--- src/rtl/mod_n_updown_counter.sv ---
// Synchronous modulo-MODULUS up/down counter with load, clear, terminal-count flag and wrap pulse.
// Define MOD_N_COUNTER_SATURATE_EN to make the counter stop at its limits instead of wrapping.
module mod_n_updown_counter #(
  parameter int WIDTH   = 4,
  parameter int MODULUS = 10
) (
  input  logic             clk,
  input  logic             rst,
  input  logic             en,
  input  logic             up_dn,
  input  logic             load,
  input  logic [WIDTH-1:0] load_val,
  input  logic             clr,
  output logic [WIDTH-1:0] d_out,
  output logic             tc,
  output logic             wrap
);

  if (MODULUS < 2 || MODULUS > (1 << WIDTH)) begin : g_bad_modulus
    $error("mod_n_updown_counter: MODULUS must satisfy 2 <= MODULUS <= 2**WIDTH");
  end

  localparam logic [WIDTH-1:0] MAX_VAL = WIDTH'(MODULUS - 1);

  logic [WIDTH-1:0] cnt_q, cnt_d;
  logic             wrap_q, wrap_d;
  logic             at_top, at_bottom;

  // Out-of-range load values pin to the top of the count range.
  function automatic logic [WIDTH-1:0] clamp_load(input logic [WIDTH-1:0] v);
    return (v > MAX_VAL) ? MAX_VAL : v;
  endfunction

  assign at_top    = (cnt_q == MAX_VAL);
  assign at_bottom = (cnt_q == '0);

  always_comb begin
    cnt_d  = cnt_q;
    wrap_d = 1'b0;
    if (clr) begin
      cnt_d = '0;
    end else if (load) begin
      cnt_d = clamp_load(load_val);
    end else if (en) begin
      if (up_dn) begin
        if (at_top) begin
`ifdef MOD_N_COUNTER_SATURATE_EN
          cnt_d = MAX_VAL;
`else
          cnt_d  = '0;
          wrap_d = 1'b1;
`endif
        end else begin
          cnt_d = cnt_q + WIDTH'(1);
        end
      end else begin
        if (at_bottom) begin
`ifdef MOD_N_COUNTER_SATURATE_EN
          cnt_d = '0;
`else
          cnt_d  = MAX_VAL;
          wrap_d = 1'b1;
`endif
        end else begin
          cnt_d = cnt_q - WIDTH'(1);
        end
      end
    end
  end

  always_ff @(posedge clk or posedge rst) begin
    if (rst) begin
      cnt_q  <= '0;
      wrap_q <= 1'b0;
    end else begin
      cnt_q  <= cnt_d;
      wrap_q <= wrap_d;
    end
  end

  // tc deliberately ignores clr/load: it reports the terminal state for the current direction.
  assign tc    = en & ((up_dn & at_top) | (~up_dn & at_bottom));
  assign d_out = cnt_q;
  assign wrap  = wrap_q;

endmodule

--- config.mk ---
export PLATFORM = ihp-sg13g2
export DESIGN_NAME = mod_n_updown_counter
export DESIGN_NICKNAME = d
export VERILOG_FILES = /design/src/rtl/mod_n_updown_counter.sv
export SDC_FILE = /design/constraint.sdc
export NUM_CORES = 1
export LEC_CHECK = 0
export BUFFER_PORTS_ARGS = -buffer_cell sg13g2_buf_4
export CAP_MARGIN = 10
export CORE_AREA = 25 25 88 91
export DETAILED_ROUTE_END_ITERATION = 10
export DIE_AREA = 0 0 113 116
export SKIP_LAST_GASP = 1
export SLEW_MARGIN = 25
export SYNTH_ARGS = -nofsm -noshare
export SYNTH_HDL_FRONTEND = slang
export SYNTH_SLANG_ARGS = --single-unit
export TNS_END_PERCENT = 20
--- constraint.sdc ---
create_clock -name clk -period 0.8 [get_ports clk]
set_input_delay 0.2 -clock clk [delete_from_list [all_inputs] [get_ports clk]]
set_output_delay 0.2 -clock clk [all_outputs]
set_load 0.05 [all_outputs]
== Word level (Yosys, flattened, before mapping) ==
Cells that the tools add are included.
Widths: inputs -> output; s select.

* Add/subtract/negate cells: 2
* Magnitude comparators: 1
* Equality and inequality tests: 1
* Multiplexer cells: 13
* Bitwise logic cells: 5
* Reductions and logical operators: 2

{| class="wikitable"
|+ Operators by type and width
! kind !! number
|-
| $mux 4 || 7
|-
| $mux 1 || 6
|-
| $add 4x1->4 const B || 1
|-
| $eq 4x4->1 const B || 1
|-
| $gt 4x4->1 const B || 1
|-
| $logic_not 4->1 || 1
|-
| $sub 4x1->4 const B || 1
|-
| $and 1x1->1 || 3
|-
| $reduce_bool 3->1 || 1
|-
| $not 1->1 || 1
|-
| $or 1x1->1 || 1
|}

* Flip-flop bits (word level): 5
* Bits of input ports: 10
* Output and inout port bits: 6
* Word-level logic and storage cells: 26

== Depth between registers and ports, before layout ==
Gate-level depths: netlist of the first run.

* Depth in word-level cells: 6
* Depth in mapped cells: 5
* Depth with buffers taken out: 4

== Least setup slack after synthesis of the first run ==
OpenSTA, ideal clock, no wires.

* Path type: flip-flop to flip-flop
* Start point: register cnt_q[0], in the netlist d_out[0]
* End point: register wrap_q, in the netlist wrap
* Library setup time: 0.123 ns
* Arrival time: 1.291 ns
* Data required time: 0.677 ns
* Slack: -0.614 ns
* Stages on the path, launching flop included: 5
* Path buffers: 0
* Period minus slack after synthesis: 1.414 ns
* Cell sequence: dfrbpq_1 > and2_1 > a22oi_1 > nor3_1 > and2_1

* Cells in the longest elaborated chain, start to end: 6
* Elaborated cells on any way between the ends: 8
* Those cells by class: eq/ne: 1; mux: 6; reduce/logical: 1

{| class="wikitable"
|+ Ends and longest elaborated chain
! item !! line !! source
|-
| from (decl) || 25 || <nowiki>logic [WIDTH-1:0] cnt_q, cnt_d;</nowiki>
|-
| from (signal assigned) || 76 || <nowiki>cnt_q <= cnt_d;</nowiki>
|-
| $eq 4x4->1 or $logic_not 4->1 (tied branches) || 34, 35 ||
|-
| $mux 1, on equally long branches || 46, 57 ||
|-
| $mux 1 * || 45 || <nowiki>if (up_dn) begin</nowiki>
|-
| $mux 1 * || 44 || <nowiki>end else if (en) begin</nowiki>
|-
| $mux 1 * || 42 || <nowiki>end else if (load) begin</nowiki>
|-
| $mux 1 * || 40 || <nowiki>if (clr) begin</nowiki>
|-
| net wrap_d || 26 || <nowiki>logic wrap_q, wrap_d;</nowiki>
|-
| to (signal assigned) || 77 || <nowiki>wrap_q <= wrap_d;</nowiki>
|-
| to (decl) || 26 ||
|}

The timed path passes the listed nets; every way through them passes the cells marked *.
A chain may end at the register's enable or synchronous reset.

== Final worst setup path of the first run ==
* Start point: register cnt_q[0], in the netlist d_out[0]
* End point: output port tc

* Cells in the longest elaborated chain, start to end: 4
* Elaborated cells on any way between the ends: 6
* Those cells by class: eq/ne: 1; bitwise: 4; reduce/logical: 1

{| class="wikitable"
|+ Ends and longest elaborated chain
! item !! line !! source
|-
| $eq 4x4->1 or $logic_not 4->1 (tied branches) || 34, 35 ||
|-
| $and 1x1->1 || 82 || <nowiki>assign tc = en & ((up_dn & at_top) | (~up_dn & at_bottom));</nowiki>
|-
| $or 1x1->1 * || 82 ||
|-
| $and 1x1->1 * || 82 ||
|-
| to (decl) || 15 || <nowiki>output logic tc,</nowiki>
|}

Mark *: on every way between the ends. The rest lies on a longest branch, timed or not.

==> results of run 1 <==
-- per-stage QoR --
stage | cells | worst slack, ns | total power (uW)
2_1_floorplan | 59 | -0.252 | 495
3_3_place_gp | 92 | -0.0638 | 590
3_5_place_dp | 92 | -0.0695 | 595
4_1_cts | 103 | -0.149 | 759
5_1_grt | 103 | -0.212 | 803
6_report | 103 | -0.151 | 759
-- final timing paths --
path / from / endpoint / slack, ns
max: d_out[0] / tc / -0.15
min: clr / d_out[1] / 0.19
max reg2reg: d_out[0] / d_out[3] / -0.14
min reg2reg: d_out[0] / d_out[2] / 0.49
max in group asynchronous: rst / wrap / 0.42
min in group asynchronous: rst / d_out[0] / 0.36
-- report_power, final --
| part | switching (uW) | total [uW] | internal (uW) |
|---|---|---|---|
| logic | 123 | 244 | 121 |
| registers | 8.31 | 370 | 362 |
| clock network | 67.0 | 144 | 77.3 |
-- what timing repair did --
action | in CTS | in global routing
gates resized for setup | 1 | 1
setup buffers | 7 | 0
pin swaps | 2 | 0
gates cloned | 0 | 0
setup endpoints to repair | 5 | 7
-- cell families (layout without fill, tap and decap cells) --
logic type,count (synthesis),count (layout),synth area share
compound gates,13,13,0.184
xor+xnor,1,1,0.0189
buf+inv,6,50,0.0661
flops,5,5,0.318
mux,1,1,0.0236
simple gates,33,33,0.389
-- cell usage after synthesis, drive strengths merged --
library cell  instances  area, um^2
nand4                 1        10.9
nand3                 1        9.07
and2                  4        38.1
inv                   5        27.2
a21oi                 2        18.1
o21ai                 4        36.3
nor2b                 4        36.3
buf                   1        23.6
a22oi                 4        43.4
xnor2                 1        14.5
dfrbpq                5         245
and3                  1        12.7
nor4                  1        10.9
nand2b                4        36.3
nor2                  9        68.9
mux2                  1        18.1
or2                   3        29.0
a221oi                3        43.5
nor3                  2        18.1
or4                   1        14.5
nand2                 2        14.5
-- critical path, cell delays in order (launching register included) --
cell and delay, ns:
dfrbpq_2 0.21, and2_1 0.09, a22oi_1 0.07, nor3_2 0.12, buf_8 0.12
-- layout make-up --
| cell class | instances | area (um^2) |
|---|---|---|
| fill | 283 | 2760 |
| multi-input combinational | 48 | 492 |
| timing repair buffer | 41 | 445 |
| sequential | 5 | 252 |
| clock buffer | 3 | 27.2 |
| inverter | 5 | 27.2 |
| clock inverter | 1 | 5.44 |
-- registers in the layout (all words and copies together), names as in the netlist --
name	cells
d_out	4
wrap	1
-- metal layers --
metal   vias up  track usage  routed length [um]
Metal4        0            0                  58
Metal5        -            0                   0
Metal1      301            -                   -
Metal3       15       0.0361                 841
Metal2      241       0.0665                1280
==> flow_summary.json, run 1 <==
{
  "layout.nets": 114,
  "worst_slew_margin_rel": 0.942,
  "drc": 0,
  "design_area_um2": 1250,
  "core_area_um2": 4010,
  "grt_usage": 0.0249,
  "syn_area_um2": 769,
  "clock_latency_ns": 0.14,
  "wl_um": 2180,
  "grt-ovfl-total": 0,
  "n_tap_cell": 0,
  "htree_levels": 1,
  "synth_nets": 69,
  "die_y_um": 116,
  "cts_tree": "done",
  "start_util": 0.192,
  "reg2regPathDepth": 6,
  "io_pins": 16,
  "criticalPathCategory": "reg2out",
  "status": "complete, but fails checks",
  "grt_max_degree": 9,
  "worstSetupStartpointType": "flop",
  "area_growth_pct": 62.3,
  "drv_fanout": 0,
  "grt_first_pass_wirelength_um": 3560,
  "fmax_mhz": 1050,
  "antenna_found_initial": 0,
  "vias": 557,
  "wire_per_inst_um": 21.1,
  "ant_nets": 0,
  "rsz0062_at_grt": "true",
  "first_pass_iters": 4,
  "p_leak_uw": 0.179,
  "synthCells": 59,
  "worst_ep_required_time_ns": 0.60,
  "setup_viol": 6,
  "worstPathArrival_ns": 0.75,
  "grt_pass1_vias": 580,
  "rows": 17,
  "whs_path_depth": 2,
  "cts-buffers-inserted": 3,
  "powerDensity_nw_per_um2": 608,
  "clkSinkCount": 5,
  "port_buffers": 15,
  "synth_cell_types": 24,
  "final_common_cell": "buf_1",
  "ys_seq_elements": 5,
  "hold_path_class": "in2reg",
  "final_cell_mix": "21 x buf_1, 15 x buf_4, 8 x nor2_1",
  "cts_hold_buffers": 0,
  "setup_tns_ns": -0.647,
  "finalCritPeriodShare": 1.19,
  "dpl_cell_area_um2": 1130,
  "clkTransAtPathRegs_ns": 0.04,
  "ys_warn_count": 1,
  "cts_buffer_depth": 2,
  "cts-root-buf": "buf_2",
  "maxCapViolations": 0,
  "fin_hold_ws_ns": 0.193,
  "syn_area_per_cell_um2": 13.0,
  "globalplace.congestion": 0.490,
  "drive_above_1_share": 0.311,
  "finClkSkew_ns": 0.000112,
  "worstPathMaxFanout": 4,
  "violations": "setup timing",
  "n_antenna_cell": 0,
  "fin_ws_ns": -0.151,
  "post_drt_via_cell_ratio": 5.41,
  "fin_util": 0.311,
  "hold_viol": 0,
  "dp_hpwl_um": 1720,
  "worst-slew-pin-transition_ns": 0.145,
  "die-area_um2": 13100,
  "dr.first_iter.drc_count": 51,
  "report.final.slew_viol_count": 0,
  "endpoint_kind": "primary output",
  "die-width_um": 113,
  "fin_crit_ns": 0.951,
  "yosysSeqAreaShare": 0.318,
  "peakVddDrop_mv": 1.05
}
(Power assumes the default switching activity.)
==> run 2, diff against run 1 <==
--- a/config.mk
+++ b/config.mk
@@ -9,4 +9,5 @@
 export CAP_MARGIN = 10
 export CORE_AREA = 25 25 88 91
+export CTS_BUF_LIST = sg13g2_buf_4
 export DETAILED_ROUTE_END_ITERATION = 10
 export DIE_AREA = 0 0 113 116
==> constraint.sdc (replaced) <==
create_clock -name clk -period 0.9 [get_ports clk]
set_input_delay 0.225 -clock clk [delete_from_list [all_inputs] [get_ports clk]]
set_output_delay 0.225 -clock clk [all_outputs]
set_load 0.1 [all_outputs]
==> flow_summary.json, run 2 (same netlist as run 1, synthesis figures left out) <==
{
  "status": "complete, but fails checks",
  "violations": "setup timing",
  "core_area_um2": 4010,
  "layout.nets": 110,
  "port_buffers": 15,
  "n_antenna_cell": 0,
  "multi_input_area_um2": 481,
  "crit_cells": 4,
  "cts_buffer_depth": 2,
  "path_cells": "and2_1, a22oi_1, nor3_2, buf_8",
  "routed-wl-metal3_um": 812,
  "area_growth_pct": 55.7,
  "die-area_um2": 13100,
  "crit_family": "flip-flops",
  "worstPathMaxFanout": 4,
  "n_tap_cell": 0,
  "wl_metal2_um": 1150,
  "drc": 0,
  "fill_cells": 290,
  "cts_hold_buffers": 0,
  "vias": 521,
  "worstSetupStartpointType": "flop",
  "setup_viol": 7,
  "seq_area_um2": 252,
  "report.final.slew_viol_count": 0,
  "fin_cells": 99,
  "worst_slew_margin_rel": 0.942,
  "fmax_mhz": 999,
  "grt_first_pass_wirelength_um": 3410,
  "grt_usage": 0.0237,
  "die_y_um": 116,
  "start_util": 0.192,
  "globalplace.congestion": 0.491,
  "grt_max_degree": 9,
  "die-width_um": 113,
  "first_pass_iters": 4,
  "hold_path_class": "in2reg",
  "final_cell_mix": "21 x buf_1, 17 x buf_4, 8 x nor2_1",
  "post_drt_via_cell_ratio": 5.26,
  "clkSinkCount": 5,
  "antenna_found_initial": 0,
  "whs_path_depth": 2,
  "wl_metal4_um": 45,
  "worst-slew-pin-transition_ns": 0.145,
  "wl_um": 2010,
  "largest_register_ffs": 4,
  "worst-path-buf-inv": 1,
  "worst_ep_required_time_ns": 0.67,
  "drive_above_1_share": 0.273,
  "top_layer": "Metal4",
  "reg2regPathDepth": 8,
  "rsz0062_at_grt": "true",
  "fin_crit_ns": 1.00,
  "clkTransAtPathRegs_ns": 0.03,
  "ant_nets": 0,
  "fin_hold_ws_ns": 0.206,
  "grt_pass1_vias": 550,
  "powerDensity_nw_per_um2": 628,
  "cts-root-buf": "buf_4",
  "grt-ovfl-total": 0,
  "final_common_cell": "buf_1",
  "hold_viol": 0,
  "clock_latency_ns": 0.16,
  "peakVddDrop_mv": 1.40,
  "p_leak_uw": 0.181,
  "wire_per_inst_um": 20.3,
  "maxCapViolations": 0,
  "cts-buffers-inserted": 3,
  "worstPathArrival_ns": 0.78,
  "dp.cells": 87,
  "cp_slowest_cell": "dfrbpq_2",
  "fin_ws_ns": -0.101,
  "criticalPathCategory": "reg2out",
  "finClkSkew_ns": 0.00254,
  "drv_fanout": 0,
  "dp_hpwl_um": 1610,
  "cts_tree": "done",
  "finalCritPeriodShare": 1.11,
  "io_pins": 16,
  "dr.first_iter.drc_count": 51,
  "cpPeakStageDelay_ns": 0.20,
  "rows": 17,
  "endpoint_kind": "primary output",
  "htree_levels": 1,
  "r2r_slack_ns": -0.06
}
[run 2: where the power goes]
group | switching [uW] | total (uW) | internal (uW)
Sequential | 6.13 | 328 | 322
Combinational | 137 | 235 | 98.0
Clock | 64.5 | 189 | 125
Total | 207 | 752 | 545
[run 2: layer usage]
metal / track usage / up-vias
Metal4: 0 / 0
Metal1: - / 294
Metal5: 0 / -
Metal3: 0.0336 / 10
Metal2: 0.0643 / 217
[run 2: path summary, 6_finish.rpt]
| kind | start | endpoint |
|---|---|---|
| hold / removal | clr | d_out[1] |
| setup reg to reg | d_out[3] | wrap |
| max in group asynchronous | rst | d_out[0] |
| hold reg to reg | d_out[0] | d_out[2] |
| setup / recovery | d_out[3] | tc |
| min in group asynchronous | rst | d_out[1] |
[run 2: final cells by class]
type	instances	area share
Inverter	5	0.0227
Multi-Input combinational cell	48	0.402
Sequential cell	5	0.211
Clock inverter	1	0.00455
Timing Repair Buffer	37	0.324
Clock buffer	3	0.0364
[run 2: metrics by stage]
step / total power [uW] / TNS (ns) / utilization / instance area, um^2 / setup slack [ns]
2_1_floorplan: 472 / -1.02 / - / 784 / -0.506
3_3_place_gp: 550 / -0.0889 / 0.270 / 1080 / -0.0526
3_5_place_dp: 552 / -0.121 / 0.270 / 1080 / -0.0502
4_1_cts: 756 / -0.314 / 0.299 / 1200 / -0.0995
5_1_grt: 791 / -0.694 / 0.299 / 1200 / -0.152
6_report: 752 / -0.283 / 0.299 / 1200 / -0.101
[run 2: timing repair]
item,4_1_cts,5_1_grt
setup buffers,8,0
pin swaps,3,0
gates resized for setup,1,0
setup endpoints to repair,3,8
[run 2: worst register-to-register path, stage delays in order (launching register included)]
cell,delay (ns)
dfrbpq_2,0.20
and2_1,0.09
a22oi_1,0.07
nor3_2,0.11
buf_1,0.09
buf_1,0.06
buf_1,0.07
buf_1,0.07
and2_1,0.08
==> run 3, diff against run 2 <==
- CTS_BUF_LIST: sg13g2_buf_4 -> sg13g2_buf_2
- SETUP_SLACK_MARGIN: not set -> 0.15
==> flow_summary.json, run 3 (same netlist as run 1, synthesis figures left out) <==
{
  "timing.rr.start": "d_out[3]",
  "whs_endpoint": "d_out[1]",
  "first_pass_iters": 4,
  "reg2regPathDepth": 8,
  "drc": 0,
  "use_metal4": 0,
  "path_cells": "and2_1, a22oi_1, nor3_2, buf_8",
  "metal2_usage": 0.0636,
  "die-area_um2": 13100,
  "cts_tree": "done",
  "place_ws_ns": -0.0502,
  "rsz0062_at_grt": "true",
  "worstPathArrival_ns": 0.77,
  "finalCritPeriodShare": 1.10,
  "violations": "setup timing",
  "globalplace.congestion": 0.491,
  "r2r_slack_ns": -0.06,
  "grt_first_pass_wirelength_um": 3400,
  "whs_path_depth": 2,
  "p_leak_uw": 0.181,
  "dp.cells": 87,
  "fin_crit_ns": 0.993,
  "min-delay-start": "clr",
  "worst-slew-pin-transition_ns": 0.146,
  "dr.first_iter.drc_count": 44,
  "seq_area_um2": 252,
  "maxCapViolations": 0,
  "cts-root-buf": "buf_2",
  "die_y_um": 116,
  "endpoint_kind": "primary output",
  "post_drt_via_cell_ratio": 5.37,
  "grt_max_degree": 9,
  "drive_above_1_share": 0.303,
  "grtUsagemetal3": 0.0333,
  "cp_slowest_cell": "dfrbpq_2",
  "htree_levels": 1,
  "final_cell_mix": "18 x buf_1, 14 x buf_4, 8 x nor2_1",
  "fin_util": 0.296,
  "hold_viol": 0,
  "worstSetupStartpointType": "flop",
  "r2r-end": "wrap",
  "hold_path_class": "in2reg",
  "cts_buffer_depth": 2,
  "clock_latency_ns": 0.15,
  "cpPeakStageDelay_ns": 0.20,
  "cts_hold_buffers": 0,
  "ant_nets": 0,
  "wire_per_inst_um": 20.6,
  "wl_um": 2040,
  "area_growth_pct": 54.2,
  "fmax_mhz": 1010,
  "fin_ws_ns": -0.0928,
  "largest_register_ffs": 4,
  "n_antenna_cell": 0,
  "report.final.slew_viol_count": 0,
  "clkTransAtPathRegs_ns": 0.04,
  "worstPathMaxFanout": 4,
  "io_pins": 16,
  "dpl_cell_area_um2": 1080,
  "powerDensity_nw_per_um2": 585,
  "layout.nets": 110,
  "criticalPathCategory": "reg2out",
  "n_tap_cell": 0,
  "antenna_found_initial": 0,
  "drv_fanout": 0,
  "die-width_um": 113,
  "design_area_um2": 1190,
  "top_usage_layer": "Metal2",
  "grt_usage": 0.0235,
  "dp_hpwl_um": 1610,
  "clkSinkCount": 5,
  "vias": 532,
  "rows": 17,
  "fin_cells": 99,
  "peakVddDrop_mv": 4.91,
  "worst_ep_required_time_ns": 0.67,
  "grt-ovfl-total": 0,
  "start_util": 0.192,
  "worst_slew_margin_rel": 0.942,
  "final_common_cell": "buf_1",
  "core_area_um2": 4010,
  "cts-buffers-inserted": 3,
  "fin_hold_ws_ns": 0.216,
  "status": "complete, but fails checks",
  "setup_viol": 4,
  "port_buffers": 15,
  "fill_cells": 292,
  "multi_input_area_um2": 481,
  "grt_pass1_vias": 548,
  "finClkSkew_ns": 0.00486
}
## run 3: changes by cell type in the layout (fill, tap and decap cells not counted)
cell	delta
buf_4	-3
buf_1	-3
buf_2	+6
## run 3: worst max path at each step
stage            to  slack (ns)  depth (start not counted)  startpoint
2_1_floorplan  wrap       -0.51                          4    d_out[0]
3_3_place_gp     tc       -0.05                          5       up_dn
3_5_place_dp     tc       -0.05                          5       up_dn
4_1_cts          tc       -0.09                          4    d_out[3]
5_1_grt          tc       -0.15                          4    d_out[3]
6_report         tc       -0.09                          4    d_out[3]
## run 3: where the power goes
group,internal [uW],switching [uW]
logic,99.7,137
clock network,68.8,61.2
registers,321,6.02
total,490,204
## run 3: per-layer routing
layer / routed length, um / vias to the layer above
Metal5: 2 / -
Metal1: - / 292
Metal4: 87 / 2
Metal3: 820 / 13
Metal2: 1130 / 225
## run 3: worst max-delay path: cells and delay by family (launching register included)
family                 cells  cell delay, ns
DFF                        1            0.20
and+or+nand+nor            2            0.20
buffers and inverters      1            0.14
AOI/OAI and AO/OA          1            0.07
## run 3: timing repair
item | 4_1_cts | 5_1_grt
gates resized for setup | 1 | 2
setup buffers | 8 | 0
endpoints found under the setup margin | 8 | 10
pin swaps | 3 | 0
## run 3: per-stage QoR
step / TNS, ns / total power [uW]
2_1_floorplan: -1.02 / 472
3_3_place_gp: -0.0889 / 550
4_1_cts: -0.210 / 694
6_report: -0.210 / 694
5_1_grt: -0.556 / 731
3_5_place_dp: -0.121 / 552
## run 3: final cells by class
type / count / area share
Inverter: 5 / 0.0229
Sequential cell: 5 / 0.213
Clock buffer: 3 / 0.0229
Timing Repair Buffer: 37 / 0.332
Multi-Input combinational cell: 48 / 0.405
Clock inverter: 1 / 0.00459
